==> src/rtl/jt51_slot_seq_pkg.sv <==
// jt51_slot_seq_pkg
//   Shared constants, types and the slot decoder for the operator slot
//   scheduler. The round has 32 slots in four operator groups of eight
//   channels each: M1, M2, C1, C2.
package jt51_slot_seq_pkg;

    localparam int unsigned SLOTS = 32;

    typedef enum logic [1:0] {
        OP_M1 = 2'd0,
        OP_M2 = 2'd1,
        OP_C1 = 2'd2,
        OP_C2 = 2'd3
    } op_group_e;

    // First slot of each operator group, and the noise accumulation slot
    localparam logic [4:0] SLOT_M1    = 5'd0;
    localparam logic [4:0] SLOT_M2    = 5'd8;
    localparam logic [4:0] SLOT_C1    = 5'd16;
    localparam logic [4:0] SLOT_C2    = 5'd24;
    localparam logic [4:0] SLOT_NOISE = 5'd31;

    typedef struct packed {
        logic      m1;
        logic      m2;
        logic      c1;
        logic      c2;
        logic      op31;
        logic      zero;
        logic [2:0] ch;
        op_group_e  op;
    } slot_dec_t;

    function automatic slot_dec_t slot_decode(input logic [4:0] d);
        slot_dec_t r;
        r.m1   = (d == SLOT_M1);
        r.m2   = (d == SLOT_M2);
        r.c1   = (d == SLOT_C1);
        r.c2   = (d == SLOT_C2);
        r.op31 = (d == SLOT_NOISE);
        r.zero = (d == SLOT_M1);
        r.ch   = d[2:0];
        r.op   = op_group_e'(d[4:3]);
        return r;
    endfunction

endpackage

==> src/rtl/jt51_slot_seq_smp_hold.sv <==
// jt51_smp_hold
//   Stereo sample holding register with a valid/ready handshake towards the
//   DAC/I2S consumer and a sticky overrun flag.
//   Ports:
//     clk_i, rst_i          clock, asynchronous active-high reset
//     cap_i                 one-clk capture pulse (already cen-qualified)
//     xleft_i, xright_i     samples loaded on capture
//     ready_i               consumer ready (evaluated every clk edge)
//     ovr_clr_i             clears overrun (a coincident set wins)
//     left_o, right_o       held samples
//     valid_o               held sample pending
//     ovr_o                 sticky overrun
module jt51_smp_hold (
    input  logic        clk_i,
    input  logic        rst_i,
    input  logic        cap_i,
    input  logic [15:0] xleft_i,
    input  logic [15:0] xright_i,
    input  logic        ready_i,
    input  logic        ovr_clr_i,
    output logic [15:0] left_o,
    output logic [15:0] right_o,
    output logic        valid_o,
    output logic        ovr_o
);

    logic [15:0] left_q, left_d;
    logic [15:0] right_q, right_d;
    logic        valid_q, valid_d;
    logic        ovr_q, ovr_d;

    always_comb begin
        left_d  = left_q;
        right_d = right_q;
        valid_d = valid_q;
        ovr_d   = ovr_q;
        if (ovr_clr_i) ovr_d = 1'b0;
        if (cap_i) begin
            // A capture always leaves a pending sample; it only counts as an
            // overrun if the previous one is neither accepted now nor before.
            left_d  = xleft_i;
            right_d = xright_i;
            valid_d = 1'b1;
            if (valid_q && !ready_i) ovr_d = 1'b1;
        end else if (valid_q && ready_i) begin
            valid_d = 1'b0;
        end
    end

    always_ff @(posedge clk_i or posedge rst_i) begin
        if (rst_i) begin
            left_q  <= '0;
            right_q <= '0;
            valid_q <= 1'b0;
            ovr_q   <= 1'b0;
        end else begin
            left_q  <= left_d;
            right_q <= right_d;
            valid_q <= valid_d;
            ovr_q   <= ovr_d;
        end
    end

    assign left_o  = left_q;
    assign right_o = right_q;
    assign valid_o = valid_q;
    assign ovr_o   = ovr_q;

endmodule

==> src/rtl/jt51_slot_seq.sv <==
// jt51_slot_seq
//   Slot scheduler for the operator accumulator and output stage. Runs the
//   32-slot round, produces registered group-entry / noise / round-start
//   strobes and captures the stereo sample once per round.
//   Ports:
//     rst, clk, cen         async active-high reset, clock, clock enable
//     sync_clr              restart the round (cen-qualified)
//     m1/m2/c1/c2_enters    first slot of each operator group
//     op31_acc, zero        decoded slot 31 / slot 0
//     cur_ch, cur_op        channel and operator group of decoded slot
//     xleft, xright         exact samples from the accumulator
//     smp_left/right/valid  held sample and pending flag
//     smp_ready             consumer ready (not cen-qualified)
//     overrun, ovr_clr      sticky overwrite flag and its clear
module jt51_slot_seq
    import jt51_slot_seq_pkg::*;
#(
    parameter int unsigned ENTER_OFF = 0,
    parameter int unsigned CAP_DLY   = 1
) (
    input  logic        rst,
    input  logic        clk,
    input  logic        cen,
    input  logic        sync_clr,
    output logic        m1_enters,
    output logic        m2_enters,
    output logic        c1_enters,
    output logic        c2_enters,
    output logic        op31_acc,
    output logic [2:0]  cur_ch,
    output logic [1:0]  cur_op,
    output logic        zero,
    input  logic [15:0] xleft,
    input  logic [15:0] xright,
    output logic [15:0] smp_left,
    output logic [15:0] smp_right,
    output logic        smp_valid,
    input  logic        smp_ready,
    output logic        overrun,
    input  logic        ovr_clr
);

    localparam int unsigned CW  = $clog2(SLOTS);
    localparam logic [CW-1:0] OFF = CW'(ENTER_OFF % SLOTS);

    logic [CW-1:0]      cnt_q, cnt_d;
    slot_dec_t          dec_q, dec_d;
    logic [CAP_DLY-1:0] chain_q, chain_d;
    logic               cap;

    // The strobes are decoded from the next counter value so they are
    // registered yet always describe the slot the counter currently holds.
    // Stage 0 of the delay chain is loaded alongside c1_enters, so the last
    // stage fires CAP_DLY cen periods after the c1 slot begins.
    always_comb begin
        cnt_d   = cnt_q;
        dec_d   = dec_q;
        chain_d = chain_q;
        cap     = 1'b0;
        if (cen) begin
            cnt_d      = sync_clr ? '0 : cnt_q + 1'b1;
            dec_d      = slot_decode(cnt_d + OFF);
            cap        = chain_q[CAP_DLY-1] & ~sync_clr;
            chain_d[0] = dec_d.c1;
            for (int unsigned i = 1; i < CAP_DLY; i++) begin
                chain_d[i] = chain_q[i-1] & ~sync_clr;
            end
        end
    end

    always_ff @(posedge clk or posedge rst) begin
        if (rst) begin
            cnt_q   <= '0;
            dec_q   <= slot_decode(OFF);
            chain_q <= '0;
        end else begin
            cnt_q   <= cnt_d;
            dec_q   <= dec_d;
            chain_q <= chain_d;
        end
    end

    assign m1_enters = dec_q.m1;
    assign m2_enters = dec_q.m2;
    assign c1_enters = dec_q.c1;
    assign c2_enters = dec_q.c2;
    assign op31_acc  = dec_q.op31;
    assign zero      = dec_q.zero;
    assign cur_ch    = dec_q.ch;
    assign cur_op    = dec_q.op;

    jt51_smp_hold u_hold (
        .clk_i     (clk),
        .rst_i     (rst),
        .cap_i     (cap),
        .xleft_i   (xleft),
        .xright_i  (xright),
        .ready_i   (smp_ready),
        .ovr_clr_i (ovr_clr),
        .left_o    (smp_left),
        .right_o   (smp_right),
        .valid_o   (smp_valid),
        .ovr_o     (overrun)
    );

endmodule
==> config.mk <==
export PLATFORM = asap7
export DESIGN_NAME = jt51_slot_seq
export DESIGN_NICKNAME = d
export VERILOG_FILES = /design/src/rtl/jt51_slot_seq_pkg.sv /design/src/rtl/jt51_slot_seq_smp_hold.sv /design/src/rtl/jt51_slot_seq.sv
export SDC_FILE = /design/constraint.sdc
export NUM_CORES = 1
export LEC_CHECK = 0
export BUFFER_PORTS_ARGS = -buffer_cell BUFx2_ASAP7_75t_R
export CAP_MARGIN = 20
export CORE_MARGIN = 1.2
export CORE_UTILIZATION = 52
export CORNER = WC
export CTS_BUF_LIST = BUFx4_ASAP7_75t_R
export CTS_CLUSTER_SIZE = 8
export DETAILED_ROUTE_END_ITERATION = 10
export GPL_ROUTABILITY_DRIVEN = 0
export GPL_TIMING_DRIVEN = 0
export PLACE_DENSITY = 0.83
export SYNTH_ARGS = -nofsm -noshare
export SYNTH_HDL_FRONTEND = slang
export SYNTH_SLANG_ARGS = --single-unit
==> constraint.sdc <==
# times in ps, capacitances in fF
create_clock -name clk -period 470 [get_ports clk]
set_clock_uncertainty 20 [all_clocks]
set_input_delay 47 -clock clk [delete_from_list [all_inputs] [get_ports clk]]
set_output_delay 47 -clock clk [all_outputs]
set_load 2 [all_outputs]
======== After elaboration in Yosys (flattened, before gate mapping) ========
Index checks and enable logic that the tools add are counted.
operators by class
  reductions and logical operators ........ 5
  multiplexer cells ....................... 7
  add/subtract/negate cells ............... 1
  eq/ne operators ......................... 4
  bitwise operators ....................... 2
operators by type and width
  cell                                                 number
  equality test 5 bit, second input constant           3
  2-to-1 mux 1 bit                                     6
  adder 5 x 1 -> 5 bit, second input constant          1
  equality test 5 x 4 -> 1 bit, second input constant  1
  zero test 5 bit                                      1
  2-to-1 mux 5 bit                                     1
  logical AND 1 bit                                    2
  nonzero test 2 bit                                   1
  AND 1 bit                                            1
  zero test 1 bit                                      1
  inverter 1 bit                                       1
storage, ports and cells
  output and inout bits ................... 45
  word-level logic and storage cells ...... 31
  bits in registers ....................... 49
  input port bits ......................... 38

======== Logic depth before layout (Yosys ltp) ========
Gate-level depths: netlist of the first run.
  depth in word-level cells ............... 4
  gate-level depth with buffers ........... 5
  gate-level depth less buffers ........... 3

======== Modules after synthesis ========
From an unflattened synthesis of the first run, not the netlist that was laid out.
second synthesis, totals
  cells, all modules ...................... 233
  area, all modules ....................... 30.793 um2
modules (own cells, without submodules)
  module         cells an instance  area each (um2)  seq. area each (um2)  times used
  jt51_smp_hold  177                23.124           12.889                1
  jt51_slot_seq  56                 7.669            3.791                 1

======== Least setup slack after synthesis of the first run ========
OpenSTA, ideal clock, no wires.
  kind .................................... register to register
  from .................................... reg cnt_q[0]
  to ...................................... reg cnt_q[4]
  library setup time ...................... 39.5 ps
  period minus slack after synthesis ...... 344.8 ps
  cell stages (with the launch flop) ...... 4
  required time ........................... 410.5 ps
  path buffers ............................ 0
  setup slack ............................. 125.2 ps
  arrival ................................. 285.3 ps
  path through ............................ DFFASRHQNx1 > OR4x1 > OR4x2 > OAI21x1
between the ends
  word-level cells in the longest chain between the ends .. 2
ends and longest elaborated chain
  element                 line                 text
  from (decl)             jt51_slot_seq.sv:46  logic [CW-1:0] cnt_q, cnt_d;
  from (signal assigned)  jt51_slot_seq.sv:77  cnt_q <= cnt_d;
  adder 5 x 1 -> 5 bit    jt51_slot_seq.sv:61  cnt_d = sync_clr ? '0 : cnt_q + 1'b1;
  2-to-1 mux 5 bit        jt51_slot_seq.sv:61
No other way between the ends.
A chain may end at the register's enable or synchronous reset.

==> run metrics, run 1 <==
status finished clean; synth unique cells 23; WP data arrival 295 ps; CP max-delay cell DFFASRHQNx1; hold crit path type primary input to flop; CTS Buffer Depth 2; vias between 2,000 and 2,500; final period utilization 0.770; reg2reg start cnt_q[0]; CTS tree built; Final Non-Filler Cells 398; M4 WL 83 microns; Cell Rows 27; post-synthesis cell count 203; first-pass GRT wire length 1040 microns; Clock Sinks between 40 and 50; clock latency on the worst-skew pair 82 ps; Worst Hold Slack 7.10 ps; initial core utilization 0.547; largest net degree at the start of global routing 22; Syn Std Cell Area about 30 sq um; initial drt markers 22; Vias/cell 5.98; most common cell after layout, fill and taps aside BUFx2; max incr delay on CP 131 ps; area added between synthesis and finish 36.6%; layout cell share with drive strength beyond 1 0.456; Power per Cell Area 3950 nW/um^2; final slew viol count 0; RSZ-0062 raised after global routing no; M2 WL around 240 microns; HPWL Detailed 519 microns; Die Width 10.0 microns; clock tree root buffer cell BUFx4; router iterations before antenna repair 2; Setup crit start cnt_q[0]; # setup viols final 0; final hold vios 0; DR WL M3 300 microns; most frequent cells in the layout BUFx2 (96), INVx1 (46), DFFASRHQNx1 (44), TIEHIx1 (44), OR4x1 (34); vias in the first global route 2,184; DRC 0; Layout Nets 381; GR Overflow Total 0; Setup crit end kind output pin; min Tclk post-route 362 ps; die height between 10 and 15 microns; Final ANT Viol Nets 0; number of buffer and inverter stages on the critical path 2; Core Area about 55 sq um; dpl ws around 110 ps; Placed Cells 383; CTS Buf Count 5; setup tns final 0 ps; Die ar. 100 sq um; Avg Cell Area, Syn 0.149 sq um; Synth Warn # 1; # fillers around 310; critical path required time 403 ps; total wire length 664 microns; IO Pins 83; max_cap viols 0; Diodes inserted 0; CP Cell Sequence INVx1 > BUFx2; # Post-CTS Setup Buffers 0; DR WL/cell about 1.7 microns; register bit total from synthesis 44; crit-path leading delay family flip-flops; Peak Freq 2760 MHz; overall power 163 uW; H-tree depth 2; Leak Pwr 0.416 uW; Worst Max-Slew Pin Slew 97.0 ps; critical path class flop to output pin; max_slew headroom 0.697; CP Launch Type flop; CP Max Fanout 7; final setup margin around 110 ps; hold path start sync_clr; Buffers on Ports slightly above 80; Tot GR Track Use 0.0819; Clock Pin Slew Worst Setup and Hold Paths 39 ps; Peak VDD IR 1.13 mV; sequential fraction of the synthesis area 0.553
[worst min-delay path, cell delays in order]
cell and delay, ps:
BUFx2 23, INVx1 24, AOI21x1 27, AOI21x1 14
[routing by layer]
layer  part of all wire  up-vias  GRT usage
M7                    0        -          0
M6                    0        0          0
M5                0.068        0     0.0367
M4                 0.13       54     0.0357
M3                 0.45      182      0.152
M2                 0.35     1231      0.181
M1                    -      913          -
[cell families after synthesis]
logic type	after synthesis	share of synthesized area
buf+inv	67	0.128
compound gates	48	0.168
flops	44	0.553
simple gates	43	0.150
other cells	1	0.00145
[registers in the layout, indices dropped and copies added, names as in the netlist]
register / cells
cnt_q: 5
u_hold.valid_o: 1
zero: 1
u_hold.left_o: 16
u_hold.ovr_o: 1
c2_enters: 1
chain_q: 1
op31_acc: 1
u_hold.right_o: 16
m2_enters: 1
[Yosys cell counts]
cell | n | area share
BUFx4f | 1 | 0.0039
AO21x1 | 2 | 0.0058
OA21x2 | 33 | 0.11
OA211x2 | 1 | 0.0039
BUFx3 | 6 | 0.017
AO32x1 | 2 | 0.0077
AOI21x1 | 4 | 0.015
BUFx6f | 3 | 0.014
OR4x2 | 2 | 0.0077
DFFASRHQNx1 | 44 | 0.55
INVx2 | 1 | 0.0019
OR5x1 | 1 | 0.0039
INVx3 | 1 | 0.0024
AND4x1 | 2 | 0.0068
OR5x2 | 1 | 0.0043
BUFx2 | 8 | 0.019
AND3x4 | 1 | 0.0068
INVx1 | 47 | 0.068
NOR2x1 | 1 | 0.0029
TIEHIx1 | 1 | 0.0014
OR3x1 | 1 | 0.0029
OR4x1 | 34 | 0.12
OAI21x1 | 6 | 0.023
[per-stage QoR]
stage / util / cell area, sq um
detailed placement: 0.726 / 40.0
CTS: 0.748 / 41.2
global route: 0.748 / 41.2
finish: 0.748 / 41.2
floorplan: - / 32.0
global placement: 0.717 / 39.5
[where the power goes]
group,total (uW),switching (uW),internal [uW]
clock,43.4,27.0,16.4
sequential,74.5,3.53,70.9
combinational,44.8,23.1,21.4
[layout make-up]
type | instances | area [sq um] | area share
Clock inverter | 3 | 0.175 | 0.00425
Sequential cell | 44 | 16.7 | 0.405
Inverter | 49 | 2.20 | 0.0534
Tap cell | 54 | 1.57 | 0.0382
Multi-Input combinational cell | 91 | 9.59 | 0.233
Clock buffer | 5 | 0.510 | 0.0124
Tie cell | 44 | 1.92 | 0.0467
Buffer | 18 | 1.66 | 0.0403
Timing Repair Buffer | 90 | 6.88 | 0.167
[timing repair]
action | in CTS | in global routing
hold endpoints to repair | 20 | 0
hold buffers | 7 | 0
gates resized for setup | 0 | 0
[final timing paths]
check	slack, ps	depth (start not counted)	end
setup / recovery	108	2	cur_ch[0]
hold / removal	7	4	cnt_q[3]
setup reg to reg	112	3	cnt_q[4]
hold reg to reg	62	1	c2_enters
max in group asynchronous	289	6	u_hold.left_o[13]
min in group asynchronous	9	4	u_hold.valid_o
No activity file was read; power rests on OpenSTA's default activity.
==> inputs of run 2 (changes only) <==
Clock period 470 ps to 350 ps, I/O delays scaled along.
==> run 2 against run 1 <==
Clock-buffer cell count unchanged. Sequential power rose by 34%. First-iteration DRC count down 4.5%. Non-clock buffer count up 9. Sequential share of layout area down 0.68 points. Critical path type is now flop to flop. Largest power group unchanged.
==> run metrics, run 2 (synthesized netlist as in run 1, its figures left out) <==
max_slew headroom 0.719; final slew viol count 0; Worst Max-Slew Pin Slew 90.0 ps; CTS Buffer Depth 2; sequential power share 0.456; final hold vios 0; GR Overflow Total 0; CTS Buf Count 5; initial core utilization 0.547; area added between synthesis and finish 38.9%; Core Area 55.1 sq um; layout cell share with drive strength beyond 1 0.470; total wire length 679 microns; Vias/cell between 5 and 6; crit path to cnt_q[4]; vias in the first global route 2,227; vias around 2,400; R2R setup slack 6 ps; Tot GR Track Use 0.0833; DP Area 40.0 sq um; Die Width 10.0 microns; Layout Nets 390; clock tree root buffer cell BUFx4; Leak Pwr between 0.4 and 0.5 uW; most frequent cells in the layout BUFx2 (102), INVx1 (46), DFFASRHQNx1 (44), TIEHIx1 (44), OR4x1 (34); # fillers 312; hold crit path type primary input to flop; # setup viols final 0; Buffers on Ports 81; clock latency on the worst-skew pair 82 ps; IO Pins 83; Clock power frac 0.264; critical path required time 385 ps; CTS tree built; first-pass GRT wire length 1060 microns; Switching Fraction 0.328; largest net degree at the start of global routing 22; worst r2r path cells 3; Clock Sinks between 40 and 50; P_int 147 uW; Power per Cell Area 5230 nW/um^2; min Tclk post-route 344 ps; Placed Cells 383; Cell Rows 27; RR Endpoint cnt_q[4]; sw power 72.0 uW; Peak VDD IR roughly 1.6 mV; Final ANT Viol Nets 0; Combinational Power Share 0.280; Worst Hold Slack 2.81 ps; Clock Pin Slew Worst Setup and Hold Paths about 38 ps; DRC 0; critical path class flop to flop; Peak Freq 2900 MHz; final setup margin 5.58 ps; DR WL/cell roughly 1.7 microns; most common cell after layout, fill and taps aside BUFx2; H-tree depth 2; CP Max Fanout 6; max_cap viols 0; HPWL Detailed 519 microns; reg2reg start cnt_q[1]; die height about 10 microns; WP data arrival 379 ps; status finished clean; RSZ-0062 raised after global routing yes; final instance area 41.9 sq um; Setup crit start cnt_q[1]; Final Non-Filler Cells 407; Die ar. 100 sq um; final period utilization 0.984; Diodes inserted 0; router iterations before antenna repair 2; initial drt markers 21; CP Launch Type flop; dpl ws -5.91 ps; Setup crit end kind flop
==> run 2: cell types whose count changed in the layout (fill, tap and decap cells not counted), sizes merged <==
cell	previous run	this run
BUF	113	122
==> run 2: layout make-up <==
cell class	count	area (sq um)	area share
tie	44	1.92	0.0459
sequential	44	16.7	0.398
buffer	18	1.66	0.0397
tap	54	1.57	0.0376
timing repair buffer	99	7.58	0.181
clock buffer	5	0.510	0.0122
inverter	49	2.20	0.0525
multi-input combinational	91	9.59	0.229
clock inverter	3	0.175	0.00418
==> run 2: repair_timing <==
item | CTS | global route
pin swaps | 1 | 2
cloned | 0 | 0
endpoints found under the setup margin | 3 | 29
gates resized for setup | 0 | 1
hold endpoints to repair | 22 | 1
hold buffers | 10 | 1
setup buffers | 2 | 3
==> run 2: worst min-delay path by stage <==
| stage | start | endpoint | cells after the start |
|---|---|---|---|
| after floorplan | smp_ready | u_hold.valid_o | 2 |
| after global placement | cen | c2_enters | 2 |
| after detailed placement | cen | c2_enters | 2 |
| after CTS | xleft[11] | u_hold.left_o[11] | 3 |
| after global routing | xleft[12] | u_hold.left_o[12] | 3 |
| final | xright[1] | u_hold.right_o[1] | 3 |
==> run 2: power groups by stage <==
stage / Combinational, uW / Clock, uW / Sequential, uW
global placement: 57.3 / 0 / 102
floorplan: 36.5 / 0 / 102
finish: 61.4 / 57.8 / 100
CTS: 61.3 / 58.8 / 99.9
global route: 64.9 / 61.3 / 100
detailed placement: 59.2 / 0 / 102
==> run 2: metrics by stage <==
stage | power [uW] | utilization | setup TNS [ps]
6_report | 219 | 0.760 | 0
5_1_grt | 227 | 0.760 | -0.540
3_3_place_gp | 160 | 0.717 | -74.8
4_1_cts | 220 | 0.754 | 0
2_1_floorplan | 138 | - | 0
3_5_place_dp | 162 | 0.726 | -9.69
==> run 2: metal layers <==
layer / up-vias / part of all wire / track usage / wire length [microns]
M1: 931 / - / - / -
M2: 1262 / 0.33 / 0.184 / 227
M3: 188 / 0.47 / 0.157 / 319
M4: 54 / 0.13 / 0.0337 / 87
M5: 0 / 0.065 / 0.0358 / 44
M6: 0 / 0 / 0 / 0
M7: - / 0 / 0 / 0
==> run 2: critical path, stage by stage (launching register included) <==
cell and delay [ps]:
DFFASRHQNx1 129, OR4x1 76, OR4x2 76, OAI21x1 16
==> inputs of run 3 (changes only) <==
Settings changed: GPL_ROUTABILITY_DRIVEN 0 to 1, PLACE_DENSITY 0.83 to 0.87.
==> run 3 against run 2 <==
Routed wire length is 0.29% higher. Critical path type unchanged. Sequential power hardly changed. Utilization is 0.37 points higher.
==> run metrics, run 3 (synthesized netlist as in run 1, its figures left out) <==
router iterations before antenna repair 3; Vias/cell between 6 and 7; CTS Buf Count 5; max_cap viols 0; Cell Rows 27; min Tclk post-route 345 ps; GR Overflow Total 0; Final Non-Filler Cells 410; first-pass GRT wire length 1100 microns; die height 10.0 microns; Clock Pin Slew Worst Setup and Hold Paths 39 ps; DR WL/cell 1.66 microns; DR WL M3 314 microns; CP Launch Type flop; critical path class flop to flop; Layout Nets 393; initial drt markers 33; Placed Cells roughly 380; CTS tree built; Clock power frac 0.279; Diodes inserted 0; Worst Max-Slew Pin Slew ~100 ps; final hold vios 0; total wire length 681 microns; Leak Pwr 0.429 uW; IO Pins 83; Power per Cell Area 5340 nW/um^2; hold crit path type primary input to flop; CTS Buffer Depth 2; Switching Fraction 0.325; Tot GR Track Use 0.0858; sw power 73.2 uW; largest net degree at the start of global routing 17; CP Max Fanout 6; Peak VDD IR 1.88 mV; layout cell share with drive strength beyond 1 0.475; M2 WL 230 microns; final slew viol count 0; area added between synthesis and finish 39.6%; H-tree depth 2; Die Width 10.0 microns; RSZ-0062 raised after global routing yes; vias 2,476; clock latency on the worst-skew pair 82 ps; DP Area roughly 40 sq um; Clock Sinks between 40 and 50; Setup crit end kind flop; most common cell after layout, fill and taps aside BUFx2; Combinational Power Share 0.277; M4 WL 87 microns; sequential power share 0.444; WP data arrival 378 ps; status finished clean; Peak Freq 2900 MHz; DRC 0; critical path required time 383 ps; Core Area ~55 sq um; gp weighted congestion 0.561; HPWL Detailed 532 microns; final period utilization 0.985; # resized after CTS 0; clock tree root buffer cell BUFx4; max_slew headroom 0.680; final instance area between 40 and 50 sq um; # setup viols final 0; most frequent cells in the layout BUFx2 (107), INVx1 (46), DFFASRHQNx1 (44), TIEHIx1 (44), OR4x1 (34); Buffers on Ports 81; P_int between 150 and 200 uW; Die ar. 100 sq um; Final ANT Viol Nets 0; initial core utilization 0.547; vias in the first global route 2,346; Final Core Density 0.764
[run 3: cell count changes in the layout (fill, tap and decap cells not counted)]
cell     previous run  this run
BUFx10              1         2
BUFx12f             1         0
BUFx2             102       107
BUFx3               9         7
BUFx4               5         6
INVx2               5         3
INVx4               0         1
[run 3: stage by stage]
stage | power [uW] | hold slack, ps | TNS [ps] | setup WS, ps
final | 225 | 1.53 | 0 | 5.17
after floorplan | 138 | 32.6 | 0 | 5.22
after global routing | 233 | 0.492 | -3.08 | -1.84
after CTS | 225 | 0.687 | 0 | 1.75
after global placement | 160 | 37.7 | -69.2 | -63.8
after detailed placement | 161 | 38.5 | -10.1 | -6.18
[run 3: worst paths after layout]
path	startpoint	to	slack [ps]	cells after the start
worst max-delay path	cnt_q[0]	cnt_q[4]	5	3
worst min-delay path	xright[1]	u_hold.right_o[1]	2	3
worst max register to register	cnt_q[0]	cnt_q[4]	5	3
worst min register to register	c2_enters	c2_enters	62	1
max in group asynchronous	rst	u_hold.right_o[0]	180	6
min in group asynchronous	rst	u_hold.right_o[12]	26	5
[run 3: layout make-up]
type,instances,area [sq um]
clock inverter,2,0.146
buffer,18,1.66
clock buffer,6,0.612
inverter,49,2.20
tap,54,1.57
fill,291,13.0
tie,44,1.92
sequential,44,16.7
timing repair buffer,102,7.71
multi-input combinational,91,9.59
[run 3: worst max-delay path, stage by stage (launching register included)]
cell,delay (ps)
DFFASRHQNx1,123
OR4x1,80
OR4x2,77
OAI21x1,16
[run 3: repair_timing]
item | CTS | global route
hold buffers | 9 | 6
setup endpoints to repair | 2 | 24
setup buffers | 2 | 2
hold endpoints to repair | 23 | 6
pin swaps | 0 | 2
[run 3: per-layer routing]
metal | GRT usage | part of all wire | vias up
M1 | - | - | 937
M2 | 0.192 | 0.34 | 1277
M7 | 0 | 0 | -
M4 | 0.0288 | 0.13 | 51
M5 | 0.0396 | 0.072 | 0
M6 | 0 | 0 | 0
M3 | 0.163 | 0.46 | 211
[run 3: power by group through the flow]
| stage | Combinational (uW) | Sequential [uW] | Clock, uW |
|---|---|---|---|
| 6_report | 62.3 | 99.7 | 62.7 |
| 5_1_grt | 65.8 | 100 | 67.1 |
| 4_1_cts | 61.6 | 99.8 | 63.3 |
| 3_5_place_dp | 59.1 | 102 | 0 |
| 3_3_place_gp | 57.4 | 102 | 0 |
| 2_1_floorplan | 36.5 | 102 | 0 |
